`src/rtl/cache_mem_arbiter_pkg.sv`:
```
// Constants shared by the cache controller and the cache memory arbiter:
// bus state encoding, block width and access-counter width.
package cache_mem_arbiter_pkg;

    localparam int WORD_W = 10;
    localparam int BLK_W  = 2 * WORD_W;
    localparam int CNT_W  = 4;

    typedef enum logic [1:0] {
        ST_IDLE   = 2'b00,
        ST_ACCESS = 2'b01,
        ST_RESP   = 2'b10
    } arb_state_e;

endpackage

```
`src/rtl/cache_mem_arbiter_rr_arb2.sv`:
```
// Two-way round-robin tie-break: a lone request always wins, a tie goes to
// the requester that was not granted last.
module rr_arb2 (
    input  logic [1:0] req,
    input  logic       last,
    output logic       gnt_idx,
    output logic       any
);

    always_comb begin
        any = |req;
        case (req)
            2'b01:   gnt_idx = 1'b0;
            2'b10:   gnt_idx = 1'b1;
            2'b11:   gnt_idx = ~last;
            default: gnt_idx = 1'b0;
        endcase
    end

endmodule

```
`src/rtl/cache_mem_arbiter.sv`:
```
// Shares one single-port block RAM between two cache requesters; each
// transaction runs IDLE -> ACCESS (RAM_LAT cycles) -> RESP (one-cycle ready).
module cache_mem_arbiter
    import cache_mem_arbiter_pkg::*;
#(
    parameter int RAM_LAT = 1,
    parameter int AW      = 10
) (
    input  logic             clk,
    input  logic             rst,
    input  logic             req0,
    input  logic             rw0,
    input  logic [AW-1:0]    addr0,
    input  logic [BLK_W-1:0] wdata0,
    input  logic             req1,
    input  logic             rw1,
    input  logic [AW-1:0]    addr1,
    input  logic [BLK_W-1:0] wdata1,
    output logic             ready0,
    output logic [BLK_W-1:0] rdata0,
    output logic             ready1,
    output logic [BLK_W-1:0] rdata1,
    output logic             ram_en,
    output logic             ram_we,
    output logic [AW-1:0]    ram_addr,
    output logic [BLK_W-1:0] ram_wdata,
    input  logic [BLK_W-1:0] ram_rdata,
    output logic             grant,
    output logic             busy
);

    localparam logic [CNT_W-1:0] LAST_CNT = CNT_W'(RAM_LAT - 1);

    arb_state_e       state_q, state_d;
    logic [CNT_W-1:0] cnt_q, cnt_d;
    logic             last_q, last_d;
    logic             grant_q, grant_d;
    logic             rw_q, rw_d;
    logic [AW-1:0]    addr_q, addr_d;
    logic [BLK_W-1:0] wdata_q, wdata_d;
    logic [BLK_W-1:0] rdata0_q, rdata0_d;
    logic [BLK_W-1:0] rdata1_q, rdata1_d;

    logic             arb_idx;
    logic             arb_any;
    logic             access_done;

    rr_arb2 u_arb (
        .req     ({req1, req0}),
        .last    (last_q),
        .gnt_idx (arb_idx),
        .any     (arb_any)
    );

    assign access_done = (state_q == ST_ACCESS) && (cnt_q == LAST_CNT);

    // State register
    always_ff @(posedge clk or posedge rst) begin
        if (rst) begin
            state_q <= ST_IDLE;
        end else begin
            state_q <= state_d;
        end
    end

    // Next-state logic
    always_comb begin
        state_d = state_q;
        case (state_q)
            ST_IDLE:   if (arb_any) state_d = ST_ACCESS;
            ST_ACCESS: if (access_done) state_d = ST_RESP;
            ST_RESP:   state_d = ST_IDLE;
            default:   state_d = ST_IDLE;
        endcase
    end

    // Output logic
    always_comb begin
        ram_en = 1'b0;
        ram_we = 1'b0;
        ready0 = 1'b0;
        ready1 = 1'b0;
        busy   = 1'b0;
        grant  = 1'b0;
        case (state_q)
            ST_ACCESS: begin
                ram_en = 1'b1;
                ram_we = rw_q;
                busy   = 1'b1;
                grant  = grant_q;
            end
            ST_RESP: begin
                ready0 = ~grant_q;
                ready1 = grant_q;
                busy   = 1'b1;
                grant  = grant_q;
            end
            default: ;
        endcase
    end

    // The request is latched at grant, so requesters may change or drop
    // their inputs for the rest of the transaction.
    always_comb begin
        cnt_d    = cnt_q;
        last_d   = last_q;
        grant_d  = grant_q;
        rw_d     = rw_q;
        addr_d   = addr_q;
        wdata_d  = wdata_q;
        rdata0_d = rdata0_q;
        rdata1_d = rdata1_q;
        case (state_q)
            ST_IDLE: begin
                if (arb_any) begin
                    cnt_d   = '0;
                    grant_d = arb_idx;
                    last_d  = arb_idx;
                    rw_d    = arb_idx ? rw1    : rw0;
                    addr_d  = arb_idx ? addr1  : addr0;
                    wdata_d = arb_idx ? wdata1 : wdata0;
                end
            end
            ST_ACCESS: begin
                cnt_d = cnt_q + 1'b1;
                if (access_done && !rw_q) begin
                    if (grant_q) begin
                        rdata1_d = ram_rdata;
                    end else begin
                        rdata0_d = ram_rdata;
                    end
                end
            end
            default: ;
        endcase
    end

    // Datapath registers; last-grant resets to 1 so requester 0 wins the first tie
    always_ff @(posedge clk or posedge rst) begin
        if (rst) begin
            cnt_q    <= '0;
            last_q   <= 1'b1;
            grant_q  <= 1'b0;
            rw_q     <= 1'b0;
            addr_q   <= '0;
            wdata_q  <= '0;
            rdata0_q <= '0;
            rdata1_q <= '0;
        end else begin
            cnt_q    <= cnt_d;
            last_q   <= last_d;
            grant_q  <= grant_d;
            rw_q     <= rw_d;
            addr_q   <= addr_d;
            wdata_q  <= wdata_d;
            rdata0_q <= rdata0_d;
            rdata1_q <= rdata1_d;
        end
    end

    assign ram_addr  = addr_q;
    assign ram_wdata = wdata_q;
    assign rdata0    = rdata0_q;
    assign rdata1    = rdata1_q;

endmodule

```
`config.mk`:
```
export PLATFORM = ihp-sg13g2
export DESIGN_NAME = cache_mem_arbiter
export DESIGN_NICKNAME = d
export VERILOG_FILES = /design/src/rtl/cache_mem_arbiter_pkg.sv /design/src/rtl/cache_mem_arbiter_rr_arb2.sv /design/src/rtl/cache_mem_arbiter.sv
export SDC_FILE = /design/constraint.sdc
export NUM_CORES = 1
export LEC_CHECK = 0
export BUFFER_PORTS_ARGS = -buffer_cell sg13g2_buf_2
export CAP_MARGIN = 10
export CORE_UTILIZATION = 45
export DETAILED_ROUTE_END_ITERATION = 10
export PLACE_DENSITY = 0.83
export SYNTH_ARGS = -nofsm -noshare
export SYNTH_HDL_FRONTEND = slang
export SYNTH_HIERARCHICAL = 1
export SYNTH_SLANG_ARGS = --single-unit
```
`constraint.sdc`:
```
create_clock -name clk -period 2.4 [get_ports clk]
set_clock_uncertainty 0.2 [all_clocks]
set_input_delay 0.36 -clock clk [delete_from_list [all_inputs] [get_ports clk]]
set_output_delay 0.36 -clock clk [all_outputs]
set_load 0.1 [all_outputs]
```
==> impl_metrics.ini, run 1 <==
[setup_path]
slowest_stage = dfrbpq_1
reg2reg_depth = 5
worstReg2RegStart = cnt_q[0]$_DFFE_PP0P_
reg2reg_to = rdata0[18]$_DFFE_PP0P_
cp_max_fo = 8
cp_cell_sequence = nand2b_1, inv_2, or2_1, and2_1, buf_2
max_stage_delay_ns = 0.24
start_kind = flip-flop
r2r_setup_slack_ns = 0.67
critPathCaptureType = primary output
cp.required_ns = 1.84
crit_type = reg -> out
critPathArrivalTime_ns = 1.27

[cts]
postCtsSetupBuffers = 0
cts_resized = 0
hold_buffers = 0
clkLatencyLatePin_ns = 0.33
cts_tree = built
cts_buffer_depth = 2
h-tree-depth = 4
cts_made_buffers = 17
clk_pin_slew_worst_paths_ns = 0.04
clock-sinks = 79
clock-root-buffer = buf_4

[logic_synthesis]
netlist_area_um2 = 6250
yosysTopAreaCell = dfrbpq_1
ys_warn_count = 4
synth_flop_cell = dfrbpq_1
seq_area_frac_synth_pct = 61.9
synth_comb_area_leader = multiplexers
ys_ff_latch = 79
synth_fp_nets = 324
synth.distinct_cells = 18
synth_top_area_share_pct = 61.9
synthXorXnorAreaFrac_pct = 0
synth_mux_area_share_pct = 30.8
synthSimpleGateAreaFrac_pct = 3.25
synth-compound-area-share_pct = 1.45
synthTopCellsByArea = dfrbpq_1 62%, mux2_1 31%, o21ai_1 1.0%
avgSynthCellArea_um2 = 26.3
syn-instance-count = 238

[final_layout]
final.fill_count = 628
register_area_um2 = 3870
layout_commonest_cell = buf_2
drive_gt1_share_pct = 41.9
diodes = 0
fin_util_pct = 61.8
design.final.nets = 521
multiInputGateArea_um2 = 2220
area_delta_synth_final_pct = 31.4
layout_common_cells = 163 x buf_2, 106 x mux2_1, 79 x dfrbpq_1, 27 x buf_1, 16 x buf_8
layoutNonFillerInstCount = 434

[timing]
clock.fmax_ghz = 0.547
drv_slew = 0
fin_setup_tns_ns = 0
worstMarginPinSlew_ns = 0.413
slew_headroom_pct = 83.5
fin_crit_ns = 1.83
drv_fanout = 1
min_period_over_period_pct = 76.2
timing.final.hold_violations = 0
finalSetupViolations = 0
rsz0062_at_grt = no

[global_routing]
grt_max_degree = 17
grt_usage_pct = 7.70
overflow = 0
grt_antenna_before_repair = 0
first_global_vias = 2760
grt_pass1_wl_um = 19900

[detailed_routing]
viasPerCell = 5.51
routedLengthmetal2_um = 6770
vias = 2391
routedWlPerCell_um = 30.3
drt_iter0_markers = 75
metal4_length_um = 53
drc = 0
routed_wl_um = 13200
first_pass_iters = 5
ant_nets = 0
top_layer_used = Metal5
wl_metal3_um = 6330

[floorplanning]
coreArea_um2 = 13300
die-height_um = 153
initial_core_util_pct = 47.0
die_w_um = 153
num_rows = 30
floorplan.die_area_um2 = 23400
tap_cells = 0
num_io_pins = 162

[placement]
gp_congestion = 0.580
dp_hpwl_um = 10900
place_inst = 416
io_buffers = 161

[worst_hold_path]
hold_start = ram_rdata[14]
hp-class = in -> reg
holdPathEnd = rdata1[14]$_DFFE_PP0P_
hold-path-cell-count = 2

[pwr]
leakage_nw = 386
peakVddDrop_mv = 21.3
power_density_nw_per_um2 = 893

[status]
failed_checks = max-fanout violations
status = finished, violations left

[flow_run]
maxCapViolations = 0
power breakdown:
group	total, mW	switching [mW]	internal, mW
Combinational	3.59	2.65	0.938
Clock	0.824	0.321	0.503
Sequential	2.92	0.244	2.68
Total	7.33	3.22	4.12
per-layer routing:
metal | GRT usage [%] | vias to the layer above
Metal5 | 0 | -
Metal4 | 0 | 2
Metal3 | 13.2 | 18
Metal2 | 18.2 | 1076
Metal1 | - | 1295
synthesized netlist by cell type, drive strengths merged, types with 2 or more instances:
master,count
mux2,106
dfrbpq,79
buf,12
inv,9
o21ai,7
nor2,5
and2,4
a21oi,3
nor2b,3
or2,3
nand2,2
nand4,2
kinds of logic (layout without fill, tap and decap cells):
| group | Yosys count | count (layout) |
|---|---|---|
| multiplexers | 106 | 106 |
| flip-flops | 79 | 79 |
| AND/OR/NAND/NOR | 22 | 22 |
| buffers and inverters | 21 | 217 |
| AO/OA/AOI/OAI | 10 | 10 |
metrics by stage:
step                      instance area (µm²)  setup WS, ns  power (mW)  hold slack, ns
after floorplan                          6250         0.261        5.82          0.0991
after global placement                   7810         0.691        6.51           0.108
after detailed placement                 7810         0.663        6.56           0.109
after CTS                                8210         0.572        7.39          0.0113
after global routing                     8210         0.497        7.59         0.00170
final                                    8210         0.571        7.33          0.0273
how the worst max path moves through the flow:
stage / from / endpoint / cells after the start
after floorplan: rst / cnt_q[0]$_DFFE_PP0P_ / 1
after global placement: cnt_q[0]$_DFFE_PP0P_ / rdata1[0]$_DFFE_PP0P_ / 4
after detailed placement: req1 / ram_addr[8]$_DFFE_PP0P_ / 7
after CTS: state_q[1]$_DFFE_PP0P_ / grant / 5
after global routing: state_q[1]$_DFFE_PP0P_ / grant / 5
final: state_q[1]$_DFFE_PP0P_ / grant / 5
area by class of cell:
| cell class | count | share of cell area (%) |
|---|---|---|
| multi-input cells | 138 | 27.0 |
| clock inverters | 1 | 0.0663 |
| repair buffers | 190 | 20.4 |
| inverters | 9 | 0.619 |
| flip-flops and latches | 79 | 47.1 |
| clock buffers | 17 | 4.77 |
sequential cells by signal, summed over array words and instances (netlist names):
name / cells
rdata1: 20
rw_q: 1
last_q: 1
ram_addr: 10
state_q: 2
rdata0: 20
cnt_q: 4
grant_q: 1
ram_wdata: 20
critical path: cells and delay by family, from the launching register on:
kind          cells  cell delay [ns]
flops             1             0.24
simple gates      3             0.40
buf+inv           2             0.31
Power figures use the tool's default switching activity.
==> run 2: changes to the inputs <==
--- a/config.mk
+++ b/config.mk
@@ -7,9 +7,9 @@
 export LEC_CHECK = 0
 export BUFFER_PORTS_ARGS = -buffer_cell sg13g2_buf_2
 export CAP_MARGIN = 10
-export CORE_UTILIZATION = 45
+export CORE_UTILIZATION = 44
 export DETAILED_ROUTE_END_ITERATION = 10
-export PLACE_DENSITY = 0.83
+export PLACE_DENSITY = 0.85
 export SYNTH_ARGS = -nofsm -noshare
 export SYNTH_HDL_FRONTEND = slang
 export SYNTH_HIERARCHICAL = 1
==> constraint.sdc (replaced) <==
create_clock -name clk -period 1.6 [get_ports clk]
set_clock_uncertainty 0.2 [all_clocks]
set_input_delay 0.24 -clock clk [delete_from_list [all_inputs] [get_ports clk]]
set_output_delay 0.24 -clock clk [all_outputs]
set_load 0.1 [all_outputs]
==> run 2 against run 1 <==
  * The run still ends with max-fanout violations unresolved
  * Setup slack lost 0.47 ns
  * Sequential power grew 50%
  * Combinational power grew 57%
  * Count of clock-buffer cells in the layout is the same
  * Final area rose by 18%
  * Critical path depth unchanged
  * First-iteration DRC count rose to 3.2 times the previous value
  * Power grew 53%
  * Critical path type is now reg -> reg
  * Largest power group unchanged
==> impl_metrics.ini, run 2 (synthesis gave the netlist of run 1 again) <==
[setup_path]
crit_type = reg -> reg
start_kind = flip-flop
cp.required_ns = 1.61
critPathCaptureType = flip-flop
cp_max_fo = 7
critPathArrivalTime_ns = 1.51

[timing]
drv_slew = 0
worstMarginPinSlew_ns = 0.292
timing.final.hold_violations = 0
fin_setup_tns_ns = 0
drv_fanout = 1
timing.final.ws_setup_ns = 0.103
slew_headroom_pct = 88.3
fin_crit_ns = 1.50
min_period_over_period_pct = 93.5
finalSetupViolations = 0
clock.fmax_ghz = 0.668
rsz0062_at_grt = no

[flow_run]
maxCapViolations = 0

[global_routing]
grt_pass1_wl_um = 23600
overflow = 0
grt_max_degree = 17
grt_antenna_before_repair = 0
grt_usage_pct = 9.14
first_global_vias = 3137

[floorplanning]
coreArea_um2 = 13900
tap_cells = 0
initial_core_util_pct = 45.0
num_io_pins = 162
die_w_um = 154
floorplan.die_area_um2 = 23800
die-height_um = 154
num_rows = 31

[placement]
dp_hpwl_um = 10800
placed_cell_area_um2 = 7890
place_ws_ns = 0.137
io_buffers = 161
gp_congestion = 0.580

[cts]
h-tree-depth = 4
clk_pin_slew_worst_paths_ns = 0.03
cts_buffer_depth = 2
clock-root-buffer = buf_4
cts_tree = built
clkLatencyLatePin_ns = 0.33
cts_made_buffers = 17
clock-sinks = 79

[detailed_routing]
routed_wl_um = 15900
first_pass_iters = 4
wl_metal3_um = 6600
vias = 2891
viasPerCell = 5.53
top_layer_used = Metal4
drt_iter0_markers = 238
ant_nets = 0
routedWlPerCell_um = 30.4
routedLengthmetal2_um = 8830
metal4_length_um = 447
drc = 0

[pwr]
power_density_nw_per_um2 = 1160
total_power_mw = 11.2
peakVddDrop_mv = 13.3
leakage_nw = 372

[worst_hold_path]
hp-class = in -> reg

[status]
failed_checks = max-fanout violations
status = finished, violations left

[final_layout]
drive_gt1_share_pct = 37.1
final.fill_count = 548
final_cell_area_um2 = 9680
area_delta_synth_final_pct = 54.9
layout_common_cells = 165 x buf_2, 106 x mux2_1, 83 x dlygate4sd3_1, 78 x dfrbpq_1, 27 x buf_1
design.final.nets = 610
fin_util_pct = 69.7
layout_commonest_cell = buf_2
diodes = 0
run 2: layout make-up:
cell class                      count  area, µm²  area share, %
Clock buffer                       17        392           4.05
Clock inverter                      1       5.44         0.0562
Inverter                            9       56.2          0.581
Multi-Input combinational cell    138       2230           23.0
Sequential cell                    79       3870           40.0
Timing Repair Buffer              279       3120           32.3
run 2: worst paths after layout:
path | startpoint | endpoint | slack [ns] | depth (start not counted)
max | last_q$_DFFE_PP1P_ | ram_addr[9]$_DFFE_PP0P_ | 0.10 | 5
max reg2reg | last_q$_DFFE_PP1P_ | ram_addr[9]$_DFFE_PP0P_ | 0.10 | 5
min in group asynchronous | rst | ram_addr[5]$_DFFE_PP0P_ | 0.38 | 3
min | req1 | cnt_q[3]$_DFFE_PP0P_ | 0.09 | 4
min reg2reg | ram_wdata[8]$_DFFE_PP0P_ | ram_wdata[8]$_DFFE_PP0P_ | 0.11 | 1
max in group asynchronous | rst | rdata1[2]$_DFFE_PP0P_ | 0.46 | 5
run 2: worst max-delay path, cell delays in order, from the launching register on:
cell           delay [ns]
dfrbpq_1             0.19
inv_1                0.04
a21oi_1              0.25
mux2_1               0.22
dlygate4sd3_1        0.38
mux2_1               0.11
run 2: per-stage QoR:
| stage | hold slack [ns] | instances |
|---|---|---|
| 2_1_floorplan | 0.0991 | 238 |
| 3_3_place_gp | 0.108 | 420 |
| 3_5_place_dp | 0.109 | 420 |
| 4_1_cts | 0.00247 | 521 |
| 5_1_grt | 0.106 | 523 |
| 6_report | 0.0949 | 523 |
run 2: what timing repair did:
action | CTS | global route
hold buffers | 81 | 2
resized for setup | 2 | 3
setup endpoints to repair | 1 | 5
setup buffers | 2 | 0
hold endpoints to repair | 72 | 1
run 2: per-layer routing:
layer   global-route usage, %  vias to the layer above
Metal5                      0                        -
Metal4                      0                        0
Metal3                   13.4                       60
Metal2                   24.4                     1349
Metal1                      -                     1482
run 2: report_power, final:
group | switching [mW] | internal [mW]
Clock | 0.494 | 0.754
Combinational | 4.05 | 1.57
Sequential | 0.367 | 4.01
==> run 3: changes to the inputs <==
--- a/config.mk
+++ b/config.mk
@@ -10,6 +10,7 @@
 export CORE_UTILIZATION = 44
 export DETAILED_ROUTE_END_ITERATION = 10
 export PLACE_DENSITY = 0.85
+export SETUP_SLACK_MARGIN = 0.5
 export SYNTH_ARGS = -nofsm -noshare
 export SYNTH_HDL_FRONTEND = slang
 export SYNTH_HIERARCHICAL = 1
==> run 3 against run 2 <==
  * The run now fails in global routing (5_1_grt)
  * Area after synthesis unchanged
  * Synthesized cell count unchanged
==> impl_metrics.ini, run 3 <==
[global_routing]
grt_antenna_before_repair = 0
grt_max_degree = 17

[cts]
cts_buffer_depth = 2
clock-root-buffer = buf_4
h-tree-depth = 4
clock-sinks = 79
cts_made_buffers = 17

[status]
lastStage = global routing (5_1_grt)
status = aborted with a tool error
tool.error = [ERROR DPL-0033] detailed placement checks failed during check placement.

[logic_synthesis]
ys_ff_latch = 79
synthTopCellsByCount = 106 x mux2_1, 79 x dfrbpq_1, 8 x inv_1
syn-instance-count = 238
synthTopCellsByArea = dfrbpq_1 62%, mux2_1 31%, o21ai_1 1.0%
synth_fp_nets = 324
ys_warn_count = 4
avgSynthCellArea_um2 = 26.3
synth_flop_cell = dfrbpq_1
seq_area_frac_synth_pct = 61.9
yosysMostFrequentCell = mux2_1
synth.distinct_cells = 18
synth_top_area_share_pct = 61.9
yosysTopAreaCell = dfrbpq_1
netlist_area_um2 = 6250

[placement]
gp_congestion = 0.589
io_buffers = 161
dp_hpwl_um = 11100

[floorplanning]
initial_core_util_pct = 45.0
die_w_um = 154
num_io_pins = 162
num_rows = 31
die-height_um = 154

[timing]
worstEpCategory = register data pin
crit_endpoint = cnt_q[0]$_DFFE_PP0P_/D
[run 3: cell families after synthesis]
kind of cell,synth area share (%)
muxes,30.8
AOI/OAI and AO/OA,1.45
and+or+nand+nor,3.25
DFF,61.9
buffers and inverters,2.58
[run 3: what timing repair did]
action,4_1_cts
cloned,0
hold buffers,63
setup buffers,43
endpoints found under the setup margin,147
pin swaps,2
endpoints found under the hold margin,63
resized for setup,273
[run 3: metrics by stage]
stage,cell area (µm²),cells,hold slack (ns),util [%],worst slack [ns]
CTS,11500,558,0.00158,82.6,0.0976
detailed placement,7920,420,0.109,57.0,0.158
global placement,7920,420,0.108,57.0,0.164
floorplan,6390,238,0.0991,-,0.0820
==> run 4: changes to the inputs <==
--- a/config.mk
+++ b/config.mk
@@ -7,10 +7,9 @@
 export LEC_CHECK = 0
 export BUFFER_PORTS_ARGS = -buffer_cell sg13g2_buf_2
 export CAP_MARGIN = 10
-export CORE_UTILIZATION = 44
+export CORE_UTILIZATION = 30
 export DETAILED_ROUTE_END_ITERATION = 10
-export PLACE_DENSITY = 0.85
-export SETUP_SLACK_MARGIN = 0.5
+export PLACE_DENSITY_LB_ADDON = 0.15
 export SYNTH_ARGS = -nofsm -noshare
 export SYNTH_HDL_FRONTEND = slang
 export SYNTH_HIERARCHICAL = 1
==> constraint.sdc (replaced) <==
create_clock -name clk -period 2.08 [get_ports clk]
set_clock_uncertainty 0.2 [all_clocks]
set_input_delay 0.312 -clock clk [delete_from_list [all_inputs] [get_ports clk]]
set_output_delay 0.312 -clock clk [all_outputs]
set_load 0.1 [all_outputs]
==> run 4 against run 3 <==
  * The flow now finishes, with violations (max-fanout violations)
==> impl_metrics.ini, run 4 (synthesis gave the netlist of run 1 again) <==
[setup_path]
start_kind = flip-flop
critPathCaptureType = primary output
cp.required_ns = 1.57
r2r_setup_slack_ns = 0.54
critPathArrivalTime_ns = 1.19
crit_type = reg -> out
cp_max_fo = 8

[detailed_routing]
routedWlPerCell_um = 29.9
viasPerCell = 5.46
drc = 0
vias = 2431
drt_iter0_markers = 35
ant_nets = 0
routed_wl_um = 13300
first_pass_iters = 4

[cts]
cts_tree = built
clock-root-buffer = buf_8
cts_made_buffers = 17
clk_pin_slew_worst_paths_ns = 0.03
clock-sinks = 79
cts_buffer_depth = 2
clkLatencyLatePin_ns = 0.29
h-tree-depth = 4

[final_layout]
area_delta_synth_final_pct = 39.5
layout_common_cells = 162 x buf_2, 106 x mux2_1, 79 x dfrbpq_1, 31 x buf_1, 16 x buf_16
diodes = 0
final.fill_count = 1184
fin_util_pct = 43.3
final_cell_area_um2 = 8720
layout_commonest_cell = buf_2
layoutNonFillerInstCount = 445
design.final.nets = 532
drive_gt1_share_pct = 41.3

[pwr]
power_density_nw_per_um2 = 1050
total_power_mw = 9.15
peakVddDrop_mv = 4.71
leakage_nw = 787

[floorplanning]
num_rows = 37
num_io_pins = 162
tap_cells = 0
die-height_um = 179
floorplan.die_area_um2 = 32200
coreArea_um2 = 20100
initial_core_util_pct = 31.0
die_w_um = 179

[global_routing]
use_metal2_pct = 11.7
top_usage_layer = Metal2
grt_pass1_wl_um = 19500
grt_usage_pct = 5.53
first_global_vias = 2870
use_metal3_pct = 10.4
use_metal4_pct = 0
grt_antenna_before_repair = 0
grt_max_degree = 17
overflow = 0

[timing]
fin_setup_tns_ns = 0
worstMarginPinSlew_ns = 0.271
clock.fmax_ghz = 0.589
min_period_over_period_pct = 81.6
rsz0062_at_grt = no
drv_fanout = 1
timing.final.hold_violations = 0
fin_crit_ns = 1.70
finalSetupViolations = 0
drv_slew = 0
timing.final.ws_setup_ns = 0.382
holdWs_ns = 0.0218
slew_headroom_pct = 89.2

[placement]
gp_congestion = 0.536
place_inst = 421
io_buffers = 161
place_ws_ns = 0.468
dp_hpwl_um = 10700
placed_cell_area_um2 = 7860

[worst_hold_path]
hp-class = in -> reg

[status]
status = finished, violations left
failed_checks = max-fanout violations

[flow_run]
maxCapViolations = 0
## run 4: metal layers
metal	wire length (µm)	share of wire [%]
Metal2	6420	48
Metal3	6850	52
Metal4	10	0.075
Metal5	0	0
## run 4: final cells by class
class	count	area (µm²)	share of cell area, %
clock buffers	17	749	8.60
multi-input cells	138	2220	25.4
flip-flops and latches	79	3870	44.4
repair buffers	201	1820	20.9
inverters	9	52.6	0.604
clock inverters	1	5.44	0.0624
## run 4: timing repair
item / 4_1_cts / 5_1_grt
hold endpoints to repair: 2 / 5
setup buffers: 0 / 0
gates resized for setup: 0 / 0
hold buffers: 1 / 5
## run 4: critical path: stages (launching register included)
cell	delay, ns
dfrbpq_1	0.23
nand2b_1	0.18
inv_2	0.09
or2_1	0.10
and2_1	0.09
buf_2	0.21
## run 4: worst paths after layout
path / from / end / cells past startpoint
hold reg to reg: ram_wdata[18]$_DFFE_PP0P_ / ram_wdata[18]$_DFFE_PP0P_ / 1
min in group asynchronous: rst / rdata1[12]$_DFFE_PP0P_ / 2
setup / recovery: state_q[1]$_DFFE_PP0P_ / grant / 5
hold / removal: ram_rdata[1] / rdata1[1]$_DFFE_PP0P_ / 2
setup reg to reg: cnt_q[0]$_DFFE_PP0P_ / rdata1[19]$_DFFE_PP0P_ / 5
max in group asynchronous: rst / rdata0[9]$_DFFE_PP0P_ / 4
## run 4: power by group
| group | total, mW | internal, mW | switching, mW |
|---|---|---|---|
| Combinational | 4.15 | 1.10 | 3.05 |
| Clock | 1.64 | 1.15 | 0.491 |
| Sequential | 3.36 | 3.09 | 0.270 |
| Total | 9.15 | 5.34 | 3.81 |
